[config.mk]
export PLATFORM = ihp-sg13g2
export DESIGN_NAME = mult32x32_arbiter
export DESIGN_NICKNAME = d
export VERILOG_FILES = /design/src/rtl/mult32x32_arbiter.sv
export SDC_FILE = /design/constraint.sdc
export NUM_CORES = 1
export LEC_CHECK = 0
export ABC_AREA = 1
export BUFFER_PORTS_ARGS = -buffer_cell sg13g2_buf_2
export CORE_AREA = 18 18 276 279
export DETAILED_ROUTE_END_ITERATION = 8
export DIE_AREA = 0 0 294 297
export PLACE_DENSITY = 0.43
export SLEW_MARGIN = 40
export SYNTH_ARGS = -nofsm -noshare
export SYNTH_HDL_FRONTEND = slang
export SYNTH_SLANG_ARGS = --single-unit
[constraint.sdc]
create_clock -name clk -period 4.1 [get_ports clk]
set_input_delay 0.41 -clock clk [delete_from_list [all_inputs] [get_ports clk]]
set_output_delay 0.41 -clock clk [all_outputs]
set_load 0.03 [all_outputs]
[src/rtl/mult32x32_arbiter.sv]
// rtl/mult32x32_arbiter.sv - round-robin scheduler sharing one 32x32 multiplier among N_REQ requesters
module mult32x32_arbiter #(
    parameter int N_REQ   = 4,
    parameter int TIMEOUT = 16
) (
    input  logic               clk,
    input  logic               reset,
    input  logic [N_REQ-1:0]   req_valid,
    input  logic [N_REQ*32-1:0] req_a,
    input  logic [N_REQ*32-1:0] req_b,
    output logic [N_REQ-1:0]   req_ready,
    output logic [N_REQ-1:0]   rsp_valid,
    input  logic [N_REQ-1:0]   rsp_ready,
    output logic [63:0]        rsp_product,
    output logic               rsp_error,
    output logic               mul_start,
    output logic [31:0]        mul_a,
    output logic [31:0]        mul_b,
    input  logic               mul_busy,
    input  logic [63:0]        mul_product
);

    localparam int GW = (N_REQ <= 2) ? 1 : $clog2(N_REQ);
    localparam int WW = (TIMEOUT < 2) ? 1 : $clog2(TIMEOUT + 1);

    typedef enum logic [1:0] {
        IDLE,
        START,
        WAIT,
        RESP
    } state_t;

    state_t          state;
    state_t          state_next;
    logic [GW-1:0]   grant;
    logic [GW-1:0]   rr_ptr;
    logic [GW-1:0]   pick;
    logic            pick_ok;
    logic [WW-1:0]   watchdog;
    logic            first_wait;
    logic            capture;
    logic            abort;
    logic            wd_hit;

    // Descending scan so the requester closest to rr_ptr is assigned last and wins.
    always_comb begin
        pick    = '0;
        pick_ok = 1'b0;
        for (int k = N_REQ - 1; k >= 0; k--) begin
            if (req_valid[(int'(rr_ptr) + k) % N_REQ]) begin
                pick    = GW'((int'(rr_ptr) + k) % N_REQ);
                pick_ok = 1'b1;
            end
        end
    end

    assign wd_hit  = (TIMEOUT != 0) && ((int'(watchdog) + 1) >= TIMEOUT);
    // busy is not yet meaningful in the first WAIT cycle; the multiplier raises it there.
    assign capture = (state == WAIT) && !first_wait && !mul_busy;
    assign abort   = (state == WAIT) && !capture && wd_hit;

    always_comb begin
        state_next = state;
        req_ready  = '0;
        rsp_valid  = '0;
        mul_start  = 1'b0;
        case (state)
            IDLE: begin
                if (pick_ok && !reset) begin
                    req_ready[pick] = 1'b1;
                    state_next      = START;
                end
            end
            START: begin
                mul_start  = 1'b1;
                state_next = WAIT;
            end
            WAIT: begin
                if (capture || abort) begin
                    state_next = RESP;
                end
            end
            RESP: begin
                rsp_valid[grant] = 1'b1;
                if (rsp_ready[grant]) begin
                    state_next = IDLE;
                end
            end
            default: state_next = IDLE;
        endcase
    end

    always_ff @(posedge clk) begin
        if (reset) begin
            state       <= IDLE;
            grant       <= '0;
            rr_ptr      <= '0;
            mul_a       <= '0;
            mul_b       <= '0;
            rsp_product <= '0;
            rsp_error   <= 1'b0;
            watchdog    <= '0;
            first_wait  <= 1'b0;
        end else begin
            state <= state_next;
            case (state)
                IDLE: begin
                    if (pick_ok) begin
                        grant <= pick;
                        mul_a <= req_a[int'(pick) * 32 +: 32];
                        mul_b <= req_b[int'(pick) * 32 +: 32];
                    end
                end
                START: begin
                    watchdog   <= '0;
                    first_wait <= 1'b1;
                end
                WAIT: begin
                    first_wait <= 1'b0;
                    if (watchdog != '1) begin
                        watchdog <= watchdog + 1'b1;
                    end
                    if (capture) begin
                        rsp_product <= mul_product;
                        rsp_error   <= 1'b0;
                    end else if (abort) begin
                        rsp_product <= '0;
                        rsp_error   <= 1'b1;
                    end
                end
                RESP: begin
                    if (rsp_ready[grant]) begin
                        rr_ptr <= GW'((int'(grant) + 1) % N_REQ);
                    end
                end
                default: ;
            endcase
        end
    end

endmodule

Word level (Yosys, flattened, before mapping)
Index checks and enable logic that the tools add are counted.
Widths: inputs -> output; s select.
{"block": "classes", "add_sub_neg": 6, "n_lt_le_gt_ge": 9, "n_eq_ne": 8, "shifts": 2, "muxes": 40, "bitwise": 3, "n_reduce_logical": 23}
{"operator": "$shiftx 128x8->32", "count": 2}
{"operator": "$mux 64", "count": 2}
{"operator": "$mux 1", "count": 17}
{"operator": "$mux 2", "count": 7}
{"operator": "$lt 3x4->1 const B", "count": 3}
{"operator": "$mux 4", "count": 3}
{"operator": "$bmux 1 s2", "count": 5}
{"operator": "$pmux 5 s2", "count": 1}
{"operator": "$lt 2x3->1 const B", "count": 3}
{"operator": "$pmux 2 s4", "count": 1}
{"operator": "$reduce_and 2->1", "count": 4}
{"operator": "$logic_and 1x1->1", "count": 7}
{"operator": "$add 5x1->6 const B", "count": 1}
{"operator": "$ge 6x5->1 const B", "count": 1}
{"operator": "$reduce_or 2->1", "count": 3}
{"operator": "$add 5x1->5 const B", "count": 1}
{"operator": "$mux 5", "count": 1}
{"operator": "$ne 5x5->1 const B", "count": 1}
{"operator": "$add 2x1->2 const B", "count": 2}
{"operator": "$add 2x2->2 const B", "count": 2}
{"operator": "$demux 1 s2", "count": 2}
{"operator": "$eq 2x2->1 const B", "count": 2}
{"operator": "$ge 2x1->1 const B", "count": 2}
{"operator": "$logic_not 1->1", "count": 4}
{"operator": "other kinds (9)", "count": 14}
{"block": "totals", "regBits": 141, "in_bits": 331}

Logic depth before layout (Yosys ltp)
Gate-level depths: netlist of run 1.
{"block": "logic_depth", "ltp_word": 16, "depth_mapped": 18, "depth_no_buf": 14}

Worst setup path before layout of run 1
OpenSTA, ideal clock, no wires.
{"block": "synth_timing", "path_kind": "input -> output", "from": "input req_valid[2]", "to": "output req_ready[3]", "arrival_ns": 1.562, "required_time_ns": 3.690, "path_slack_ns": 2.128, "path_stages": 12, "n_path_buf": 3, "cell_sequence": "inv_1 nand2_1 nand2_2 and2_1 nor2_1 nand3_1 nand2_2 buf_8 buf_8 buf_4 inv_1 nor4_1"}
{"block": "synth_between", "elab_chain_cells": 13}
{"element": "start, declared", "line": "8", "source": "input logic [N_REQ-1:0] req_valid,"}
{"element": "$bmux 1 s2", "line": "50", "source": "if (req_valid[(int'(rr_ptr) + k) % N_REQ]) begin"}
{"element": "$mux 1 (not written as such) (2 in a row)", "line": "50"}
{"element": "$mux 2 (4 in a row)", "line": "50"}
{"element": "$lt 2x3->1 (not written as such) / $ge 2x1->1 (equally long branches)", "line": "70", "source": "req_ready[pick] = 1'b1;"}
{"element": "$logic_and 1x1->1 (not written as such)", "line": "70"}
{"element": "$mux 1 (not written as such)", "line": "70"}
{"element": "$demux 1 s2", "line": "70"}
{"element": "$mux 4 (*)", "line": "69", "source": "if (pick_ok && !reset) begin"}
{"element": "$mux 4 (*)", "line": "67", "source": "case (state)"}
{"element": "end, declared", "line": "11", "source": "output logic [N_REQ-1:0] req_ready,"}
Every way passes the cells marked *; elsewhere a longest branch is shown, timed or not. The select of a mux whose other input is x is not followed.

Worst setup path in the final report of run 1
{"block": "layout_timing", "from": "register rr_ptr[0]", "to": "register mul_a[11]"}
{"block": "layout_between", "elab_chain_cells": 9}
{"element": "start, declared", "line": "36", "source": "logic [GW-1:0] rr_ptr;"}
{"element": "start signal, assigned", "line": "133", "source": "rr_ptr <= GW'((int'(grant) + 1) % N_REQ);"}
{"element": "$add 2x2->2", "line": "50, 51"}
{"element": "$bmux 1 s2", "line": "50"}
{"element": "$mux 1 (not written as such) (2 in a row)", "line": "50"}
{"element": "$mux 2 / $mux 1 (equally long branches) (4 in a row)", "line": "50"}
{"element": "$shiftx 128x8->32 / $reduce_and 2->1 (equally long branches)"}
{"element": "end signal, assigned", "line": "110", "source": "mul_a <= req_a[int'(pick) * 32 +: 32];"}
{"element": "end, declared", "line": "17", "source": "output logic [31:0] mul_a,"}
Parallel ways exist; a longest one is shown, timed or not. The select of a mux whose other input is x is not followed.
A chain may end at the register's enable or synchronous reset.

==> flow_results.xml, run 1 <==
<?xml version="1.0" encoding="UTF-8"?>
<metrics>
  <group name="run_status">
    <metric name="outcome" unit="">finished with violations</metric>
    <metric name="violations" unit="">max-fanout violations</metric>
  </group>
  <group name="worst_setup_path">
    <metric name="r2r_end" unit="">mul_a[11]$_SDFFE_PP0P_</metric>
    <metric name="timing.critical_path.fanout_max" unit="">8</metric>
    <metric name="slowest_delay" unit="ns">0.23</metric>
    <metric name="r2r_slack" unit="ns">1.48</metric>
    <metric name="r2r_cells" unit="">20</metric>
    <metric name="worst_path_most_repeated_cell" unit="">sg13g2_buf_1</metric>
    <metric name="path_class" unit="">flip-flop to flip-flop</metric>
    <metric name="cp_data_required_time" unit="ns">4.36</metric>
    <metric name="logic_depth_of_the_worst_setup_path_including_buffers" unit="">20</metric>
    <metric name="endpoint_kind" unit="">flip-flop</metric>
    <metric name="worstPathBufferInverterCount" unit="">9</metric>
    <metric name="arrival" unit="ns">2.87</metric>
    <metric name="rr_startpoint" unit="">rr_ptr[0]$_SDFFE_PP0P_</metric>
    <metric name="critPathTopFamily" unit="">buffers and inverters</metric>
    <metric name="crit_path_start_kind" unit="">flip-flop</metric>
    <metric name="crit_end" unit="">mul_a[11]$_SDFFE_PP0P_</metric>
    <metric name="crit_slowest_cell" unit="">sg13g2_buf_1</metric>
    <metric name="critical_path.cell_chain" unit="">buf_1 &gt; inv_8 &gt; nor2_2 &gt; nor2_2 &gt; nand2_2 &gt; nand2_2 &gt; nor2_2 &gt; nand2_1 &gt; nand2_1 &gt; buf_1 &gt; buf_1 &gt; buf_1 &gt; buf_1 &gt; buf_1 &gt; buf_1 &gt; buf_1 &gt; nand3_1 &gt; nand2_1 &gt; nor3_2 &gt; nor2_1</metric>
    <metric name="worstSetupStartpoint" unit="">rr_ptr[0]$_SDFFE_PP0P_</metric>
  </group>
  <group name="sta">
    <metric name="fanout_violations" unit="">1</metric>
    <metric name="timing.final.ws_setup" unit="ns">1.48</metric>
    <metric name="post-route-min-period" unit="ns">2.62</metric>
    <metric name="worst_slew_pin_slew" unit="ns">0.461</metric>
    <metric name="min_period_over_period" unit="%">63.8</metric>
    <metric name="timing.final.max_slew_violations" unit="">0</metric>
    <metric name="fin_skew" unit="ns">0.00498</metric>
    <metric name="setup-tns-final" unit="ns">0</metric>
    <metric name="finalHoldWorstSlack" unit="ns">0.229</metric>
    <metric name="rsz0062_at_grt" unit="">no</metric>
    <metric name="slew_headroom" unit="%">81.6</metric>
    <metric name="setup_viol_count_final" unit="">0</metric>
    <metric name="achievable-frequency" unit="MHz">382</metric>
    <metric name="final-hold-violation-count" unit="">0</metric>
  </group>
  <group name="detailed_routing">
    <metric name="dr_total_vias" unit="">9546</metric>
    <metric name="drt_wl_total" unit="um">56200</metric>
    <metric name="routed_wire_length_per_instance" unit="um">30.5</metric>
    <metric name="detail-route-antenna-nets" unit="">0</metric>
    <metric name="drt-initial-drc-count" unit="">388</metric>
    <metric name="route.detailed.drc" unit="">0</metric>
    <metric name="viasPerCell" unit="">5.19</metric>
    <metric name="drt-pass1-iter-count" unit="">4</metric>
  </group>
  <group name="power">
    <metric name="p_leak" unit="uW">2.82</metric>
    <metric name="total_power" unit="uW">6050</metric>
    <metric name="power_density" unit="nW/um^2">270</metric>
    <metric name="vdd.ir_drop.worst" unit="uV">4240</metric>
  </group>
  <group name="run">
    <metric name="drv_cap" unit="">0</metric>
  </group>
  <group name="synth">
    <metric name="synthSimpleGateAreaFrac" unit="%">36.1</metric>
    <metric name="yosys_warnings" unit="">1</metric>
    <metric name="synth_comb_area_leader" unit="">simple AND/OR/NAND/NOR gates</metric>
    <metric name="syn_avg_cell_area" unit="um^2">13.9</metric>
    <metric name="synthMuxAreaShare" unit="%">0</metric>
    <metric name="ys_ff_latch" unit="">141</metric>
    <metric name="synthesis.instances" unit="">1133</metric>
    <metric name="synth.cells.most_frequent" unit="">sg13g2_nand2_1 (200), sg13g2_dfrbpq_1 (141), sg13g2_nand3_1 (132)</metric>
    <metric name="yosys.cell_count.top_type" unit="">sg13g2_nand2_1</metric>
    <metric name="synth-seq-area-share" unit="%">43.8</metric>
    <metric name="synthDominantCellAreaShare" unit="%">43.8</metric>
    <metric name="synth.distinct_cells" unit="">28</metric>
    <metric name="yosys-top-cells-area" unit="">sg13g2_dfrbpq_1 (44%), sg13g2_nand2_1 (9.2%), sg13g2_nand3_1 (7.6%), sg13g2_nor3_1 (6.0%), sg13g2_nor2_1 (6.0%)</metric>
    <metric name="synth_compound_area_share" unit="%">9.26</metric>
    <metric name="xor_and_xnor_fraction_of_the_mapped_netlist_area" unit="%">0.184</metric>
    <metric name="syn-cell-area" unit="um^2">15800</metric>
    <metric name="dominantRegCellSynth" unit="">sg13g2_dfrbpq_1</metric>
    <metric name="cell_type_contributing_the_most_total_cell_area_after_synthesis" unit="">sg13g2_dfrbpq_1</metric>
  </group>
  <group name="floorplanning">
    <metric name="core" unit="um^2">66300</metric>
    <metric name="design.portCount" unit="">469</metric>
    <metric name="tapcell.inserted" unit="">0</metric>
    <metric name="dieArea" unit="um^2">87300</metric>
    <metric name="rows" unit="">68</metric>
    <metric name="initial_utilization" unit="%">23.8</metric>
    <metric name="die-height" unit="um">297</metric>
    <metric name="die-width" unit="um">294</metric>
  </group>
  <group name="clocking">
    <metric name="clockBufferDepth" unit="">3</metric>
    <metric name="worst_skew_pair.late_latency" unit="ns">0.38</metric>
    <metric name="cts_resized" unit="">0</metric>
    <metric name="clock_sinks" unit="">141</metric>
    <metric name="cts_tree" unit="">built</metric>
    <metric name="postCtsSetupBuffers" unit="">0</metric>
    <metric name="cts_hold_repair.buffers" unit="">0</metric>
    <metric name="cts_made_buffers" unit="">49</metric>
    <metric name="ctsHtreeMaxLevel" unit="">5</metric>
    <metric name="clockRootBuffer" unit="">sg13g2_buf_8</metric>
    <metric name="clkSlewWorstSetupHoldPaths" unit="ns">0.03</metric>
  </group>
  <group name="placed_design">
    <metric name="port_buffers" unit="">468</metric>
    <metric name="dp.final_hpwl" unit="um">48000</metric>
    <metric name="worst_setup_timing_slack_at_the_placement_stage" unit="ns">1.52</metric>
    <metric name="dpl_cell_area" unit="um^2">20800</metric>
    <metric name="gp_congestion" unit="">0.635</metric>
  </group>
  <group name="final_layout">
    <metric name="drive_gt1_share" unit="%">32.4</metric>
    <metric name="layout_area_overhead" unit="%">42.1</metric>
    <metric name="num_antenna_cells" unit="">0</metric>
    <metric name="final_nets" unit="">2161</metric>
    <metric name="finalInstanceArea" unit="um^2">22400</metric>
  </group>
  <group name="global_route">
    <metric name="grt.total_usage" unit="%">8.23</metric>
    <metric name="grt_start_max_net_pins" unit="">17</metric>
    <metric name="antenna_found_initial" unit="">0</metric>
    <metric name="grt-ovfl-total" unit="">0</metric>
    <metric name="grt_first_pass_wirelength" unit="um">79500</metric>
    <metric name="number_of_global_route_vias_before_repair" unit="">10600</metric>
  </group>
  <group name="worst_hold_path">
    <metric name="hold_path.class" unit="">input pin to flip-flop</metric>
  </group>
</metrics>
[layout by cell type (no fill, tap or decap)]
| cell | synthesis | layout |
|---|---|---|
| sg13g2_buf_2 | 28 | 468 |
| sg13g2_inv_8 | 1 | 1 |
| sg13g2_nand3b_1 | 1 | 1 |
| sg13g2_xnor2_1 | 1 | 1 |
| sg13g2_tiehi | 1 | 141 |
| sg13g2_inv_1 | 80 | 93 |
| sg13g2_buf_8 | 20 | 33 |
| sg13g2_nand2_1 | 200 | 200 |
| sg13g2_xor2_1 | 1 | 1 |
| sg13g2_nand4_1 | 1 | 1 |
| sg13g2_o21ai_1 | 71 | 71 |
| sg13g2_nand2_2 | 23 | 23 |
| sg13g2_and2_1 | 1 | 1 |
| sg13g2_nor3_1 | 105 | 105 |
| sg13g2_a21oi_1 | 12 | 12 |
| sg13g2_inv_2 | 2 | 2 |
| sg13g2_inv_4 | 1 | 1 |
| sg13g2_nand3_1 | 132 | 132 |
| sg13g2_nor2_1 | 131 | 131 |
| sg13g2_a22oi_1 | 65 | 65 |
| sg13g2_nor4_1 | 4 | 4 |
| sg13g2_nor2b_1 | 8 | 8 |
| sg13g2_buf_16 | 1 | 16 |
| sg13g2_nor3_2 | 30 | 30 |
| sg13g2_nor2_2 | 22 | 22 |
| sg13g2_dfrbpq_1 | 141 | 141 |
| sg13g2_buf_1 | 42 | 137 |
[stage by stage]
stage | instances | util [%]
after floorplan | 1273 | -
after global placement | 1779 | 31.4
after detailed placement | 1779 | 31.4
after CTS | 1841 | 33.8
after global routing | 1841 | 33.8
final | 1841 | 33.8
[flip-flops by register name, indices dropped and copies added, names as in the netlist]
signal       flops
mul_b           32
rsp_error        1
rsp_product     64
state            2
watchdog         5
rr_ptr           2
grant            2
mul_a           32
first_wait       1
[metal layers]
layer	vias up	wire length [um]	track usage [%]
Metal2	4344	24700	16.4
Metal3	64	31000	16.3
Metal5	-	0	0
Metal1	5138	-	-
Metal4	0	533	0
[logic make-up (layout without fill, tap and decap cells)]
logic type,after synthesis,after routing
AO/OA/AOI/OAI,148,148
XOR/XNOR,2,2
buffers and inverters,183,751
flip-flops,141,141
other,1,141
AND/OR/NAND/NOR,658,658
[layout make-up]
class / instances / area (um^2)
tie: 141 / 1020
fill: 4597 / 43900
sequential: 141 / 6910
clock buffer: 49 / 1500
timing repair buffer: 605 / 5240
clock inverter: 13 / 70.8
inverter: 84 / 479
multi-input combinational: 808 / 7170
[worst reg2reg max path, delay by kind of cell, from the launching register on]
kind	cells	stage delay [ns]
buffers and inverters	9	1.53
flip-flops	1	0.20
AND/OR/NAND/NOR	11	0.74
[how the worst min path moves through the flow]
stage,from,to,depth (start not counted)
after CTS,mul_product[33],rsp_product[33]$_SDFFE_PP0P_,3
after floorplan,watchdog[1]$_SDFFE_PP0P_,watchdog[1]$_SDFFE_PP0P_,2
final,mul_product[33],rsp_product[33]$_SDFFE_PP0P_,3
after detailed placement,watchdog[1]$_SDFFE_PP0P_,watchdog[1]$_SDFFE_PP0P_,2
after global routing,mul_product[39],rsp_product[39]$_SDFFE_PP0P_,3
after global placement,watchdog[1]$_SDFFE_PP0P_,watchdog[1]$_SDFFE_PP0P_,2
[where the power goes]
group	switching, uW	total (uW)	internal, uW
Combinational	1290	1950	660
Sequential	116	2390	2280
Clock	534	1700	1170
Total	1940	6050	4110
(Power assumes the default switching activity.)
==> run 2: changes to the inputs <==
--- a/config.mk
+++ b/config.mk
@@ -10,7 +10,7 @@
 export CORE_AREA = 18 18 276 279
 export DETAILED_ROUTE_END_ITERATION = 8
 export DIE_AREA = 0 0 294 297
-export PLACE_DENSITY = 0.43
+export PLACE_DENSITY = 0.45
 export SLEW_MARGIN = 40
 export SYNTH_ARGS = -nofsm -noshare
 export SYNTH_HDL_FRONTEND = slang
==> constraint.sdc (replaced) <==
create_clock -name clk -period 2.2 [get_ports clk]
set_input_delay 0.22 -clock clk [delete_from_list [all_inputs] [get_ports clk]]
set_output_delay 0.22 -clock clk [all_outputs]
set_load 0.03 [all_outputs]
==> flow_results.xml, run 2 (synthesis gave the netlist of run 1 again) <==
<?xml version="1.0" encoding="UTF-8"?>
<metrics>
  <group name="clocking">
    <metric name="clockBufferDepth" unit="">3</metric>
    <metric name="worst_skew_pair.late_latency" unit="ns">0.39</metric>
    <metric name="cts_tree" unit="">built</metric>
    <metric name="clkSlewWorstSetupHoldPaths" unit="ns">0.03</metric>
    <metric name="ctsHtreeMaxLevel" unit="">5</metric>
    <metric name="postCtsSetupBuffers" unit="">0</metric>
    <metric name="clockRootBuffer" unit="">sg13g2_buf_8</metric>
    <metric name="cts_made_buffers" unit="">49</metric>
    <metric name="clock_sinks" unit="">141</metric>
  </group>
  <group name="sta">
    <metric name="timing.final.max_slew_violations" unit="">0</metric>
    <metric name="setup-tns-final" unit="ns">0</metric>
    <metric name="final-hold-violation-count" unit="">0</metric>
    <metric name="fanout_violations" unit="">1</metric>
    <metric name="post-route-min-period" unit="ns">2.03</metric>
    <metric name="setup_viol_count_final" unit="">0</metric>
    <metric name="fin_skew" unit="ns">0.0159</metric>
    <metric name="min_period_over_period" unit="%">92.5</metric>
    <metric name="slew_headroom" unit="%">74.5</metric>
    <metric name="rsz0062_at_grt" unit="">yes</metric>
    <metric name="worst_slew_pin_slew" unit="ns">0.640</metric>
    <metric name="achievable-frequency" unit="MHz">491</metric>
  </group>
  <group name="detailed_routing">
    <metric name="dr_total_vias" unit="">9994</metric>
    <metric name="route.detailed.drc" unit="">0</metric>
    <metric name="viasPerCell" unit="">5.24</metric>
    <metric name="drt-initial-drc-count" unit="">390</metric>
    <metric name="drt_wl_total" unit="um">58100</metric>
    <metric name="routed_wire_length_per_instance" unit="um">30.4</metric>
    <metric name="detail-route-antenna-nets" unit="">0</metric>
    <metric name="drt-pass1-iter-count" unit="">4</metric>
  </group>
  <group name="worst_setup_path">
    <metric name="arrival" unit="ns">1.81</metric>
    <metric name="path_class" unit="">flip-flop to output pin</metric>
    <metric name="timing.critical_path.fanout_max" unit="">7</metric>
    <metric name="critPathTopFamily" unit="">simple AND/OR/NAND/NOR gates</metric>
    <metric name="r2r_cells" unit="">15</metric>
    <metric name="r2r_slack" unit="ns">0.39</metric>
    <metric name="rr_startpoint" unit="">rr_ptr[1]$_SDFFE_PP0P_</metric>
    <metric name="worstPathBufferInverterCount" unit="">3</metric>
    <metric name="cp_data_required_time" unit="ns">1.98</metric>
    <metric name="crit_slowest_cell" unit="">sg13g2_nor4_1</metric>
    <metric name="critical_path.cell_chain" unit="">xor2_1 &gt; nor2_2 &gt; nor2_2 &gt; nand2_1 &gt; nand2_2 &gt; inv_4 &gt; buf_2 &gt; nor4_1 &gt; buf_2</metric>
    <metric name="crit_path_start_kind" unit="">flip-flop</metric>
    <metric name="endpoint_kind" unit="">output pin</metric>
    <metric name="r2r_end" unit="">mul_a[8]$_SDFFE_PP0P_</metric>
    <metric name="slowest_delay" unit="ns">0.30</metric>
  </group>
  <group name="global_route">
    <metric name="number_of_global_route_vias_before_repair" unit="">10800</metric>
    <metric name="grt.total_usage" unit="%">8.47</metric>
    <metric name="grt_start_max_net_pins" unit="">17</metric>
    <metric name="grt_first_pass_wirelength" unit="um">81800</metric>
    <metric name="antenna_found_initial" unit="">0</metric>
    <metric name="grt-ovfl-total" unit="">0</metric>
  </group>
  <group name="final_layout">
    <metric name="final_cell_mix" unit="">sg13g2_buf_2 (488), sg13g2_nand2_1 (199), sg13g2_tiehi (141)</metric>
    <metric name="final_nets" unit="">2228</metric>
    <metric name="finalInstanceArea" unit="um^2">23500</metric>
    <metric name="seq_area" unit="um^2">6910</metric>
    <metric name="final_common_cell" unit="">sg13g2_buf_2</metric>
    <metric name="n_fill_cell" unit="">4519</metric>
    <metric name="largest_register_ffs" unit="">64</metric>
    <metric name="num_antenna_cells" unit="">0</metric>
    <metric name="largest_registers" unit="">rsp_product (64), mul_a (32), mul_b (32)</metric>
    <metric name="most_flop_heavy_register" unit="">rsp_product</metric>
    <metric name="drive_gt1_share" unit="%">32.9</metric>
    <metric name="multiInputGateArea" unit="um^2">7190</metric>
    <metric name="layout_area_overhead" unit="%">48.9</metric>
  </group>
  <group name="power">
    <metric name="power_frac_clock" unit="%">27.6</metric>
    <metric name="vdd.ir_drop.worst" unit="uV">14900</metric>
    <metric name="power_density" unit="nW/um^2">490</metric>
    <metric name="internal-power" unit="uW">7810</metric>
    <metric name="netSwitchingPower" unit="uW">3680</metric>
    <metric name="sw_frac_of_total" unit="%">32.0</metric>
    <metric name="power.sequential.fraction" unit="%">39.0</metric>
    <metric name="p_leak" unit="uW">2.78</metric>
    <metric name="power.share.combinational" unit="%">33.4</metric>
  </group>
  <group name="placed_design">
    <metric name="dp.final_hpwl" unit="um">48700</metric>
    <metric name="port_buffers" unit="">468</metric>
    <metric name="gp_congestion" unit="">0.617</metric>
    <metric name="dpl_cell_area" unit="um^2">21200</metric>
  </group>
  <group name="run_status">
    <metric name="outcome" unit="">finished with violations</metric>
    <metric name="violations" unit="">max-fanout violations</metric>
  </group>
  <group name="floorplanning">
    <metric name="tapcell.inserted" unit="">0</metric>
    <metric name="rows" unit="">68</metric>
    <metric name="dieArea" unit="um^2">87300</metric>
    <metric name="core" unit="um^2">66300</metric>
    <metric name="die-width" unit="um">294</metric>
    <metric name="design.portCount" unit="">469</metric>
    <metric name="initial_utilization" unit="%">23.8</metric>
    <metric name="die-height" unit="um">297</metric>
  </group>
  <group name="worst_hold_path">
    <metric name="worstHoldPathCells" unit="">3</metric>
    <metric name="timing.hold.worst.start" unit="">mul_product[52]</metric>
    <metric name="hold_path.class" unit="">input pin to flip-flop</metric>
    <metric name="hold_end" unit="">rsp_product[52]$_SDFFE_PP0P_</metric>
  </group>
  <group name="run">
    <metric name="drv_cap" unit="">0</metric>
  </group>
</metrics>
-- run 2: changes by cell type in the layout (fill, tap and decap cells not counted), moves of 2 or more --
cell                  previous run  this run
sg13g2_buf_8                    33        40
sg13g2_dlygate4sd3_1             0        44
sg13g2_buf_4                     0         2
sg13g2_buf_2                   468       488
sg13g2_buf_1                   137       131
-- run 2: area by class of cell --
cell class,count,area share [%]
Tie cell,141,4.36
Timing Repair Buffer,672,26.8
Clock buffer,49,6.41
Multi-Input combinational cell,808,30.6
Inverter,84,2.04
Clock inverter,13,0.302
Sequential cell,141,29.4
-- run 2: per-layer routing --
metal	track usage, %	vias up	wire length, um
Metal1	-	5270	-
Metal2	17.7	4614	26600
Metal3	16.2	110	30900
Metal4	0	0	609
Metal5	0	-	0
-- run 2: worst max path at each step --
stage                                start               endpoint  slack, ns  cells past startpoint
floorplan           rr_ptr[0]$_SDFFE_PP0P_           req_ready[3]       0.53                     13
global placement    rr_ptr[0]$_SDFFE_PP0P_  mul_a[6]$_SDFFE_PP0P_       0.27                     13
detailed placement  rr_ptr[0]$_SDFFE_PP0P_  mul_a[8]$_SDFFE_PP0P_       0.22                     14
CTS                 rr_ptr[1]$_SDFFE_PP0P_           req_ready[1]       0.05                     11
global route        rr_ptr[1]$_SDFFE_PP0P_           req_ready[1]      -0.02                     12
finish              rr_ptr[1]$_SDFFE_PP0P_           req_ready[3]       0.17                      9
-- run 2: worst min-delay path, cell delays in order --
cell and delay, ns:
sg13g2_buf_2 0.06, sg13g2_a22oi_1 0.07, sg13g2_nor2_1 0.04
-- run 2: repair_timing --
action / in CTS / in global routing
hold buffers: 27 / 17
pin swaps: 0 / 1
resized for setup: 1 / 3
endpoints found under the hold margin: 27 / 17
endpoints found under the setup margin: 1 / 4
-- run 2: power by group through the flow --
stage | sequential [uW] | combinational, uW | clock [uW]
floorplan | 4900 | 2060 | 0
global placement | 4510 | 3830 | 0
detailed placement | 4520 | 3820 | 0
CTS | 4490 | 3870 | 3230
global route | 4530 | 4250 | 3380
finish | 4480 | 3840 | 3170
-- run 2: per-stage QoR --
| step | hold slack, ns | setup slack [ns] | power [uW] | instances | util, % |
|---|---|---|---|---|---|
| 2_1_floorplan | 0.262 | 0.533 | 6960 | 1273 | - |
| 3_3_place_gp | 0.274 | 0.269 | 8340 | 1802 | 31.9 |
| 3_5_place_dp | 0.276 | 0.225 | 8340 | 1802 | 31.9 |
| 4_1_cts | 0.000115 | 0.0475 | 11600 | 1891 | 35.0 |
| 5_1_grt | 0.000826 | -0.0216 | 12200 | 1908 | 35.4 |
| 6_report | 0.0445 | 0.165 | 11500 | 1908 | 35.4 |
